$ cat src/rtl/control_sequencer.sv
// control_sequencer: microcode control sequencer for the 8-bit computer.
// Runs a T-state step counter (fetch T0/T1, execute T2..T4) and decodes
// {opcode, step, carry, zero} into individual bus/register strobes.
// Optional build macro: EARLY_STEP_RESET_EN -- when defined, the step counter
// returns to T0 right after each opcode's last active step instead of
// running idle steps up to N_STEPS-1.
module control_sequencer #(
    parameter int unsigned OP_W    = 4,
    parameter int unsigned N_STEPS = 5
) (
    input  logic            clk,
    input  logic            clr,
    input  logic            step_en,
    input  logic [OP_W-1:0] opcode,
    input  logic            carry,
    input  logic            zero,
    output logic            pc_clr,
    output logic            pc_oe,
    output logic            pc_inc,
    output logic            pc_jmp,
    output logic            mar_in,
    output logic            ram_oe,
    output logic            ram_in,
    output logic            ir_in,
    output logic            ir_oe,
    output logic            a_in,
    output logic            a_oe,
    output logic            b_in,
    output logic            alu_oe,
    output logic            alu_sub,
    output logic            flag_in,
    output logic            out_in,
    output logic            hlt,
    output logic [2:0]      step
);

    typedef enum logic {
        MODE_RUN,
        MODE_HALT
    } mode_t;

    typedef enum logic [OP_W-1:0] {
        OP_NOP = OP_W'(4'b0000),
        OP_LDA = OP_W'(4'b0001),
        OP_ADD = OP_W'(4'b0010),
        OP_SUB = OP_W'(4'b0011),
        OP_STA = OP_W'(4'b0100),
        OP_LDI = OP_W'(4'b0101),
        OP_JMP = OP_W'(4'b0110),
        OP_JC  = OP_W'(4'b0111),
        OP_JZ  = OP_W'(4'b1000),
        OP_OUT = OP_W'(4'b1110),
        OP_HLT = OP_W'(4'b1111)
    } op_t;

    localparam logic [2:0] T0     = 3'd0;
    localparam logic [2:0] T1     = 3'd1;
    localparam logic [2:0] T2     = 3'd2;
    localparam logic [2:0] T3     = 3'd3;
    localparam logic [2:0] T4     = 3'd4;
    localparam logic [2:0] LAST_T = 3'(N_STEPS - 1);

    logic [2:0] step_q;
    logic [2:0] step_d;
    mode_t      mode_q;
    mode_t      mode_d;
    logic [2:0] last_step;

    // Last active T-state of the current opcode; the counter wraps after it.
    always_comb begin
        last_step = LAST_T;
`ifdef EARLY_STEP_RESET_EN
        case (opcode)
            OP_LDA, OP_STA:                        last_step = T3;
            OP_ADD, OP_SUB:                        last_step = T4;
            OP_LDI, OP_JMP, OP_JC, OP_JZ, OP_OUT,
            OP_HLT:                                last_step = T2;
            default:                               last_step = T1;
        endcase
`endif
    end

    // State register: synchronous active-low reset back to T0, running.
    always_ff @(posedge clk) begin
        if (!clr) begin
            step_q <= '0;
            mode_q <= MODE_RUN;
        end else begin
            step_q <= step_d;
            mode_q <= mode_d;
        end
    end

    // Next step / halt: advance only when gated and running; HLT at T2 freezes.
    // The >= compare keeps the counter bounded if opcode changes mid-instruction.
    always_comb begin
        step_d = step_q;
        mode_d = mode_q;
        if (mode_q == MODE_RUN && step_en) begin
            if (step_q == T2 && opcode == OP_HLT) begin
                mode_d = MODE_HALT;
                step_d = '0;
            end else if (step_q >= last_step || step_q == LAST_T) begin
                step_d = '0;
            end else begin
                step_d = step_q + 3'd1;
            end
        end
    end

    // Control word decode from registered step, opcode and flags.
    always_comb begin
        pc_oe   = 1'b0;
        pc_inc  = 1'b0;
        pc_jmp  = 1'b0;
        mar_in  = 1'b0;
        ram_oe  = 1'b0;
        ram_in  = 1'b0;
        ir_in   = 1'b0;
        ir_oe   = 1'b0;
        a_in    = 1'b0;
        a_oe    = 1'b0;
        b_in    = 1'b0;
        alu_oe  = 1'b0;
        alu_sub = 1'b0;
        flag_in = 1'b0;
        out_in  = 1'b0;
        hlt     = 1'b0;
        if (mode_q == MODE_HALT) begin
            hlt = 1'b1;
        end else if (step_q == T0) begin
            pc_oe  = 1'b1;
            mar_in = 1'b1;
        end else if (step_q == T1) begin
            ram_oe = 1'b1;
            ir_in  = 1'b1;
            pc_inc = 1'b1;
        end else begin
            case (opcode)
                OP_LDA: begin
                    if (step_q == T2) begin
                        ir_oe  = 1'b1;
                        mar_in = 1'b1;
                    end else if (step_q == T3) begin
                        ram_oe = 1'b1;
                        a_in   = 1'b1;
                    end
                end
                OP_ADD, OP_SUB: begin
                    if (step_q == T2) begin
                        ir_oe  = 1'b1;
                        mar_in = 1'b1;
                    end else if (step_q == T3) begin
                        ram_oe = 1'b1;
                        b_in   = 1'b1;
                    end else if (step_q == T4) begin
                        alu_oe  = 1'b1;
                        a_in    = 1'b1;
                        flag_in = 1'b1;
                        alu_sub = (opcode == OP_SUB);
                    end
                end
                OP_STA: begin
                    if (step_q == T2) begin
                        ir_oe  = 1'b1;
                        mar_in = 1'b1;
                    end else if (step_q == T3) begin
                        a_oe   = 1'b1;
                        ram_in = 1'b1;
                    end
                end
                OP_LDI: begin
                    if (step_q == T2) begin
                        ir_oe = 1'b1;
                        a_in  = 1'b1;
                    end
                end
                OP_JMP: begin
                    if (step_q == T2) begin
                        ir_oe  = 1'b1;
                        pc_jmp = 1'b1;
                    end
                end
                OP_JC: begin
                    if (step_q == T2) begin
                        ir_oe  = 1'b1;
                        pc_jmp = carry;
                    end
                end
                OP_JZ: begin
                    if (step_q == T2) begin
                        ir_oe  = 1'b1;
                        pc_jmp = zero;
                    end
                end
                OP_OUT: begin
                    if (step_q == T2) begin
                        a_oe   = 1'b1;
                        out_in = 1'b1;
                    end
                end
                OP_HLT: begin
                    if (step_q == T2) begin
                        hlt = 1'b1;
                    end
                end
                default: begin
                end
            endcase
        end
    end

    assign pc_clr = ~clr;
    assign step   = step_q;

endmodule

$ cat config.mk
export PLATFORM = ihp-sg13g2
export DESIGN_NAME = control_sequencer
export DESIGN_NICKNAME = d
export VERILOG_FILES = /design/src/rtl/control_sequencer.sv
export SDC_FILE = /design/constraint.sdc
export NUM_CORES = 1
export LEC_CHECK = 0
export BUFFER_PORTS_ARGS = -buffer_cell sg13g2_buf_2
export CORE_AREA = 25 25 88 91
export DETAILED_ROUTE_END_ITERATION = 8
export DIE_AREA = 0 0 113 116
export GPL_TIMING_DRIVEN = 0
export SYNTH_ARGS = -nofsm -noshare
export SYNTH_HDL_FRONTEND = slang
export SYNTH_SLANG_ARGS = --single-unit
$ cat constraint.sdc
create_clock -name clk -period 0.8 [get_ports clk]
set_input_delay 0.08 -clock clk [delete_from_list [all_inputs] [get_ports clk]]
set_output_delay 0.08 -clock clk [all_outputs]
set_load 0.01 [all_outputs]
==> results of run 1 <==
==> cell usage after synthesis <==
library cell / count / share of area (%)
nand4_1: 3 / 3.9
nor2_1: 8 / 7.0
nor3_1: 3 / 3.3
o21ai_1: 4 / 4.4
dfrbpq_1: 4 / 24
a21o_1: 1 / 1.5
nand3b_1: 1 / 1.5
xor2_1: 1 / 1.8
xnor2_1: 2 / 3.5
nand2_1: 6 / 5.3
nand3_1: 6 / 6.6
mux2_1: 1 / 2.2
buf_1: 2 / 1.8
and2_1: 2 / 2.2
a221oi_1: 1 / 1.8
or2_2: 1 / 1.3
or4_1: 2 / 3.5
inv_1: 5 / 3.3
nand2b_1: 7 / 7.7
nor2b_1: 4 / 4.4
or2_1: 1 / 1.1
buf_2: 1 / 1.1
nor4_2: 1 / 2.6
tiehi: 1 / 0.88
nor2b_2: 1 / 1.5
a21oi_1: 2 / 2.2
==> kinds of logic after synthesis <==
kind of cell | after synthesis | share of synthesized area [%]
flops | 4 | 23.68
other cells | 1 | 0.8772
xor+xnor | 3 | 5.263
simple gates | 46 | 51.97
mux | 1 | 2.193
compound gates | 8 | 9.868
buf+inv | 8 | 6.140
==> area by class of cell <==
cell class                      count  area share (%)
Timing Repair Buffer               48           34.06
Inverter                            5           2.065
Tie cell                            4           2.065
Multi-Input combinational cell     58           42.71
Clock buffer                        3           1.935
Buffer                              3           2.710
Sequential cell                     4           14.45
==> per-layer routing <==
metal	share of wire, %	vias to the layer above	track usage (%)	wire, µm
Metal1	-	347	-	-
Metal5	0	-	0	0
Metal2	61	289	7.595	1679
Metal3	38	4	3.667	1052
Metal4	0.15	0	0	4
==> power by group through the flow <==
stage                     Sequential, W  Clock, W  Combinational [W]
after floorplan                0.000295         0          0.0000967
after global placement         0.000296         0           0.000172
after detailed placement       0.000290         0           0.000186
after CTS                      0.000291  0.000117           0.000222
after global routing           0.000296  0.000126           0.000266
final                          0.000295  0.000113           0.000241
==> worst min-delay path: stages <==
cell and delay (ns):
buf_2 0.07, nand2_1 0.04, o21ai_1 0.04
==> flip-flops by register name (all words and copies together), names as in the netlist <==
signal,cells
step,3
mode_q,1
==> how the worst min path moves through the flow <==
stage	depth (start not counted)	slack, ns	endpoint
after floorplan	2	0.18	mode_q
after global routing	3	0.14	step[0]
after CTS	3	0.14	mode_q
final	3	0.14	mode_q
after detailed placement	3	0.27	mode_q
after global placement	3	0.27	mode_q
==> stage by stage <==
| step | utilization, % | instance area [µm²] | setup TNS, ns | instances | hold WS, ns |
|---|---|---|---|---|---|
| floorplan | - | 849.1 | 0 | 74 | 0.1790 |
| global placement | 27.51 | 1103 | -0.5937 | 102 | 0.2692 |
| detailed placement | 28.05 | 1125 | -1.354 | 105 | 0.2733 |
| CTS | 32.22 | 1292 | -2.049 | 116 | 0.1363 |
| global route | 35.07 | 1406 | -3.020 | 125 | 0.1444 |
| finish | 35.07 | 1406 | -1.721 | 125 | 0.1410 |
==> what timing repair did <==
| action | 4_1_cts | 5_1_grt |
|---|---|---|
| setup buffers | 8 | 11 |
| resized for setup | 16 | 6 |
| pin swaps | 10 | 11 |
| setup endpoints to repair | 19 | 19 |
==> results.yml, run 1 <==
outcome:
  status: "finished, violations left"
  violations: "setup timing"
clock_tree:
  clk_latency_ns: 0.13
  clk_pin_slew_ns: 0.03
  cts_buffers: 3
  holdBufCountCts: 0
  cts_sinks: 4
  cts_root_buf: "buf_2"
  cts_buffer_depth: 2
  ctsHtreeMaxLevel: 1
  cts_tree: "built"
worst_setup_path:
  critPathMaxStageDelay_ns: 0.19
  endpoint: "b_in"
  crit_path_cell_trace: "buf_8, nor2b_2, nand3_1, buf_4, buf_1, nor2_2, buf_2"
  crit_required_ns: 0.72
  rr_worst_depth: 5
  start_kind: "flip-flop"
  crit_path_start: "step[2]"
  critPathTopFamily: "buffers and inverters"
  cp_num_cells: 7
  path_class: "flip-flop to primary output"
  cp_slowest_cell: "dfrbpq_2"
  timing.rr.end: "step[0]"
  path_max_fanout: 7
  arrival_ns: 0.88
  path_buf_inv: 4
  r2r_setup_slack_ns: -0.01
  worstSetupEndpointType: "primary output"
  r2r-start: "step[0]"
timing:
  fin_skew_ns: 0.0002346
  slew_headroom_pct: 91.98
  rsz0062_at_grt: "true"
  final_hold_viol_count: 0
  fmaxAchievable_mhz: 1037
  fin_ws_ns: -0.1646
  fin_crit_sh_pct: 120.6
  maxSlewViolCount: 0
  drv_fanout: 0
  setup-violations-final: 17
  worst_pin_slew_ns: 0.2011
  period_minus_slack_ns: 0.9646
worst_hold_path:
  hold_start: "clr"
  hp-class: "primary input to flip-flop"
die:
  io_pins: 29
  nWellTaps: 0
  die_area_mm2: 0.01311
  row_count: 17
  core_mm2: 0.004010
  die_h_um: 116
  start_util_pct: 20.63
  die_x_um: 113
synth:
  netlist_instances: 71
  yosysSeqAreaShare_pct: 23.68
  synthDistinctLibCells: 26
  synth_warnings: 1
  syn-cell-area_um2: 827.4
  avgSynthCellArea_um2: 11.65
  synth_seq_cells: 4
power_and_ir_drop:
  p_total_w: 0.0006492
  powerDensity_mw_per_mm2: 461.7
  p_leak_nw: 168.4
  intPower_w: 0.0004881
  vdd_drop_max_uv: 2385
  p_sw_share_pct: 24.79
  comb_power_share_pct: 37.1
  pwr-share-clk_pct: 17.5
  p_seq_share_pct: 45.4
  netSwitchingPower_w: 0.0001609
routing:
  avgViaCountPerCell: 5.120
  wl_mm: 2.736
  drt-initial-drc-count: 57
  wl_per_cell_um: 21.89
  drc: 0
  dr_total_vias: 640
  detail-route-antenna-nets: 0
  firstDrtPassIters: 4
final_layout:
  drive_above_1_share_pct: 41.60
  final_common_cell: "buf_2"
  n_fill_cell: 284
  final_cell_mix: "buf_2 (32), buf_1 (17), nand2b_1 (7)"
  multi_input_area_um2: 600.6
  area_delta_synth_final_pct: 69.96
  diodes: 0
  nNetsFinal: 136
  regArea_um2: 203.2
place:
  dpl.hpwl_mm: 2.101
  gp_congestion: 0.5101
  post-place-ws_ns: -0.1911
  portBuffers: 28
global_routing:
  grt_remaining_overflow: 0
  grt_max_degree: 9
  grt_pass1_vias: 595
  grt_pass1_wl_mm: 3.960
  grt_use_total_pct: 2.716
  antenna_found_initial: 0
run:
  cap_violations: 0
Note: power is estimated with default switching activity, not from simulation.
==> inputs of run 2 (changes only) <==
--- a/config.mk
+++ b/config.mk
@@ -7,6 +7,8 @@
 export LEC_CHECK = 0
 export BUFFER_PORTS_ARGS = -buffer_cell sg13g2_buf_2
 export CORE_AREA = 25 25 88 91
+export CTS_BUF_LIST = sg13g2_buf_16
+export CTS_CLUSTER_SIZE = 8
 export DETAILED_ROUTE_END_ITERATION = 8
 export DIE_AREA = 0 0 113 116
 export GPL_TIMING_DRIVEN = 0
==> results.yml, run 2 (same netlist as run 1, synthesis figures left out) <==
global_routing:
  grt_pass1_wl_mm: 4.168
  top_usage_layer: "Metal2"
  grt_pass1_vias: 613
  grt_use_total_pct: 2.888
  grt_remaining_overflow: 0
  antenna_found_initial: 0
  grtUsagemetal3_pct: 3.947
  use_metal4_pct: 0
  grt_max_degree: 9
  global_route.usage.metal2_pct: 8.017
place:
  dpl.hpwl_mm: 2.101
  placed_area_mm2: 0.001125
  portBuffers: 28
  gp_congestion: 0.5101
worst_setup_path:
  crit_path_cell_trace: "nor2b_2, nand3_1, buf_4, buf_1, nor2_2, buf_2"
  endpoint: "b_in"
  r2r-start: "step[1]"
  path_class: "flip-flop to primary output"
  rr_worst_depth: 4
  worstSetupEndpointType: "primary output"
  path_buf_inv: 3
  crit_path_start: "step[1]"
  crit_required_ns: 0.72
  timing.rr.end: "mode_q"
  r2r_setup_slack_ns: 0.01
  start_kind: "flip-flop"
  arrival_ns: 0.86
  cp_slowest_cell: "dfrbpq_2"
  critPathTopFamily: "simple AND/OR/NAND/NOR gates"
  cp_num_cells: 6
  path_max_fanout: 5
  critPathMaxStageDelay_ns: 0.20
die:
  row_count: 17
  die_area_mm2: 0.01311
  io_pins: 29
  core_mm2: 0.004010
  start_util_pct: 20.63
  die_h_um: 116
  die_x_um: 113
  nWellTaps: 0
routing:
  wl_per_cell_um: 22.18
  detail-route-antenna-nets: 0
  avgViaCountPerCell: 5.040
  drt-initial-drc-count: 43
  firstDrtPassIters: 4
  drc: 0
  wl_mm: 2.795
  dr_total_vias: 635
timing:
  drv_fanout: 0
  maxSlewViolCount: 0
  fmaxAchievable_mhz: 1069
  slew_headroom_pct: 91.98
  period_minus_slack_ns: 0.9355
  final_hold_viol_count: 0
  rsz0062_at_grt: "true"
  fin_crit_sh_pct: 116.9
  fin_skew_ns: 0.0004079
  worst_pin_slew_ns: 0.2011
  fin_ws_ns: -0.1355
  setup-violations-final: 16
outcome:
  status: "finished, violations left"
  violations: "setup timing"
final_layout:
  nNetsFinal: 137
  final_cell_mix: "buf_2 (30), buf_1 (18), nand2b_1 (6), nand3_1 (6), nand2_1 (5)"
  final_common_cell: "buf_2"
  area_delta_synth_final_pct: 84.21
  fin_util_pct: 38.01
  design_area_mm2: 0.001524
  diodes: 0
  n_fill_cell: 271
  largest_reg_flops: 3
  drive_above_1_share_pct: 42.86
clock_tree:
  cts_tree: "built"
  cts_buffers: 3
  cts_sinks: 4
  cts_root_buf: "buf_16"
  ctsHtreeMaxLevel: 1
  clk_pin_slew_ns: 0.02
  cts_buffer_depth: 2
  clk_latency_ns: 0.11
power_and_ir_drop:
  powerDensity_mw_per_mm2: 776.6
  vdd_drop_max_uv: 1853
  p_leak_nw: 165.1
run:
  cap_violations: 0
worst_hold_path:
  hp-class: "primary input to flip-flop"
run 2: final cells by class:
class,instances,area (µm²),share of cell area (%)
Buffer,3,38.10,2.500
Clock buffer,3,136.1,8.929
Inverter,5,32.66,2.143
Multi-Input combinational cell,58,613.3,40.24
Sequential cell,4,203.2,13.33
Tie cell,4,29.03,1.905
Timing Repair Buffer,49,471.7,30.95
run 2: metrics by stage:
step | setup slack (ns) | hold slack, ns | cells | TNS [ns] | power (W)
after floorplan | 0.004561 | 0.1790 | 74 | 0 | 0.0003921
after global placement | -0.1294 | 0.2692 | 102 | -0.5937 | 0.0004679
after detailed placement | -0.1911 | 0.2733 | 105 | -1.354 | 0.0004758
after CTS | -0.1584 | 0.1525 | 118 | -1.793 | 0.001160
after global routing | -0.2048 | 0.1648 | 126 | -2.461 | 0.001224
final | -0.1355 | 0.1550 | 126 | -1.379 | 0.001184
run 2: worst min path at each step:
stage | from | end | slack (ns) | cells after the start
after floorplan | clr | mode_q | 0.18 | 2
after global placement | clr | mode_q | 0.27 | 3
after detailed placement | clr | mode_q | 0.27 | 3
after CTS | clr | mode_q | 0.15 | 3
after global routing | clr | step[0] | 0.16 | 3
final | clr | mode_q | 0.15 | 3
run 2: worst register-to-register path, delay by kind of cell, from the launching register on:
kind | cells | stage delay [ns]
flops | 1 | 0.20
compound gates | 1 | 0.09
simple gates | 1 | 0.22
buf+inv | 2 | 0.15
run 2: power by group:
group          total [W]  switching [W]  internal, W
sequential      0.000296     0.00000771     0.000288
clock           0.000638      0.0000953     0.000543
combinational   0.000249       0.000119     0.000131
run 2: repair_timing:
item                                   CTS  global route
gates cloned                             0             0
pin swaps                                9            10
setup buffers                           10            11
gates resized for setup                 17             9
endpoints found under the hold margin    0             0
hold buffers                             0             0
setup endpoints to repair               19            20
run 2: metal layers:
| layer | vias up | wire length [µm] |
|---|---|---|
| Metal4 | 0 | 9 |
| Metal2 | 281 | 1699 |
| Metal3 | 6 | 1086 |
| Metal5 | - | 0 |
| Metal1 | 348 | - |
==> inputs of run 3 (changes only) <==
--- a/config.mk
+++ b/config.mk
@@ -6,12 +6,13 @@
 export NUM_CORES = 1
 export LEC_CHECK = 0
 export BUFFER_PORTS_ARGS = -buffer_cell sg13g2_buf_2
-export CORE_AREA = 25 25 88 91
+export CORE_AREA = 20 20 83 86
 export CTS_BUF_LIST = sg13g2_buf_16
 export CTS_CLUSTER_SIZE = 8
 export DETAILED_ROUTE_END_ITERATION = 8
-export DIE_AREA = 0 0 113 116
+export DIE_AREA = 0 0 103 106
 export GPL_TIMING_DRIVEN = 0
+export MAX_ROUTING_LAYER = Metal4
 export SYNTH_ARGS = -nofsm -noshare
 export SYNTH_HDL_FRONTEND = slang
 export SYNTH_SLANG_ARGS = --single-unit
==> results.yml, run 3 (same netlist as run 1, synthesis figures left out) <==
final_layout:
  fin_util_pct: 41.49
  drive_above_1_share_pct: 42.97
  diodes: 0
  final_common_cell: "buf_2"
  final_cell_mix: "buf_2 (29), buf_1 (19), nand2b_1 (6), nand3_1 (6), nand2_1 (5)"
  largest_reg_flops: 3
  nNetsFinal: 139
  design_area_mm2: 0.001566
  area_delta_synth_final_pct: 89.25
global_routing:
  grt_pass1_wl_mm: 4.060
  grt_pass1_vias: 596
  grt_remaining_overflow: 0
  grt_max_degree: 9
  grt_use_total_pct: 4.886
  antenna_found_initial: 0
die:
  row_count: 16
  start_util_pct: 21.92
  die_x_um: 103
  die_area_mm2: 0.01092
  io_pins: 29
  die_h_um: 106
  nWellTaps: 0
  core_mm2: 0.003774
clock_tree:
  cts_buffers: 3
  cts_root_buf: "buf_16"
  holdBufCountCts: 0
  clk_pin_slew_ns: 0.02
  cts_tree: "built"
  clk_latency_ns: 0.12
  cts_sinks: 4
  cts_buffer_depth: 2
  ctsHtreeMaxLevel: 1
routing:
  drc: 0
  drt-initial-drc-count: 26
  detail-route-antenna-nets: 0
  firstDrtPassIters: 4
  wl_per_cell_um: 21.92
  wl_mm: 2.806
  avgViaCountPerCell: 5.141
  dr_total_vias: 658
power_and_ir_drop:
  p_sw_share_pct: 18.80
  netSwitchingPower_w: 0.0002240
  p_seq_share_pct: 24.9
  p_leak_nw: 149.6
  vdd_drop_max_uv: 866.1
  intPower_w: 0.0009674
  pwr-share-clk_pct: 53.9
  comb_power_share_pct: 21.2
  powerDensity_mw_per_mm2: 761.0
  p_total_w: 0.001192
timing:
  final_hold_viol_count: 0
  fin_crit_sh_pct: 124.1
  tns_ns: -1.589
  slew_headroom_pct: 92.40
  fin_hold_ws_ns: 0.1686
  period_minus_slack_ns: 0.9931
  setup-violations-final: 17
  rsz0062_at_grt: "true"
  maxSlewViolCount: 0
  fmaxAchievable_mhz: 1007
  drv_fanout: 0
  fin_skew_ns: 0.00004091
  fin_ws_ns: -0.1931
  worst_pin_slew_ns: 0.1907
worst_setup_path:
  r2r-start: "step[0]"
  worstSetupEndpointType: "primary output"
  arrival_ns: 0.91
  crit_required_ns: 0.72
  rr_worst_depth: 5
  path_class: "flip-flop to primary output"
  start_kind: "flip-flop"
  path_max_fanout: 4
  crit_path_start: "mode_q"
place:
  placed_area_mm2: 0.001125
  gp_congestion: 0.6157
  dpl.hpwl_mm: 2.114
  portBuffers: 28
worst_hold_path:
  whs_path_depth: 3
  hold_start: "clr"
  hp-class: "primary input to flip-flop"
outcome:
  status: "finished, violations left"
  violations: "setup timing"
run:
  cap_violations: 0
==> run 3: per-stage QoR <==
| stage | setup slack, ns | std cells |
|---|---|---|
| 2_1_floorplan | 0.004561 | 74 |
| 3_3_place_gp | -0.1266 | 102 |
| 3_5_place_dp | -0.2103 | 105 |
| 4_1_cts | -0.1642 | 114 |
| 5_1_grt | -0.2380 | 128 |
| 6_report | -0.1931 | 128 |
==> run 3: worst max-delay path: stages (launching register included) <==
cell	delay, ns
dfrbpq_2	0.18
buf_4	0.09
buf_1	0.08
nor2_2	0.08
nand4_1	0.19
o21ai_1	0.08
buf_2	0.11
==> run 3: timing repair <==
action                                  CTS  global route
setup buffers                             6            15
gates resized for setup                  17            13
endpoints found under the setup margin   20            20
pin swaps                                 9            14
==> run 3: worst paths after layout <==
path | end | slack (ns)
setup / recovery | a_oe | -0.19
hold / removal | step[0] | 0.17
setup reg to reg | mode_q | -0.06
hold reg to reg | mode_q | 0.47
==> run 3: power by group through the flow <==
stage               Clock, W  Combinational [W]  Sequential, W
floorplan                  0          0.0000967       0.000295
global placement           0           0.000171       0.000296
detailed placement         0           0.000185       0.000290
CTS                 0.000647           0.000231       0.000294
global route        0.000659           0.000274       0.000298
finish              0.000642           0.000252       0.000297
==> run 3: final cells by class <==
type | instances | area, µm²
Clock buffer | 3 | 136.1
Multi-Input combinational cell | 58 | 613.3
Inverter | 5 | 29.03
Sequential cell | 4 | 203.2
Timing Repair Buffer | 51 | 517.1
Tie cell | 4 | 29.03
Buffer | 3 | 38.10
Fill cell | 250 | 2208
==> run 3: metal layers <==
metal	vias up	GRT usage, %	wire [µm]
Metal5	-	-	0
Metal4	0	0	52
Metal3	13	3.950	957
Metal2	292	11.08	1797
Metal1	353	-	-
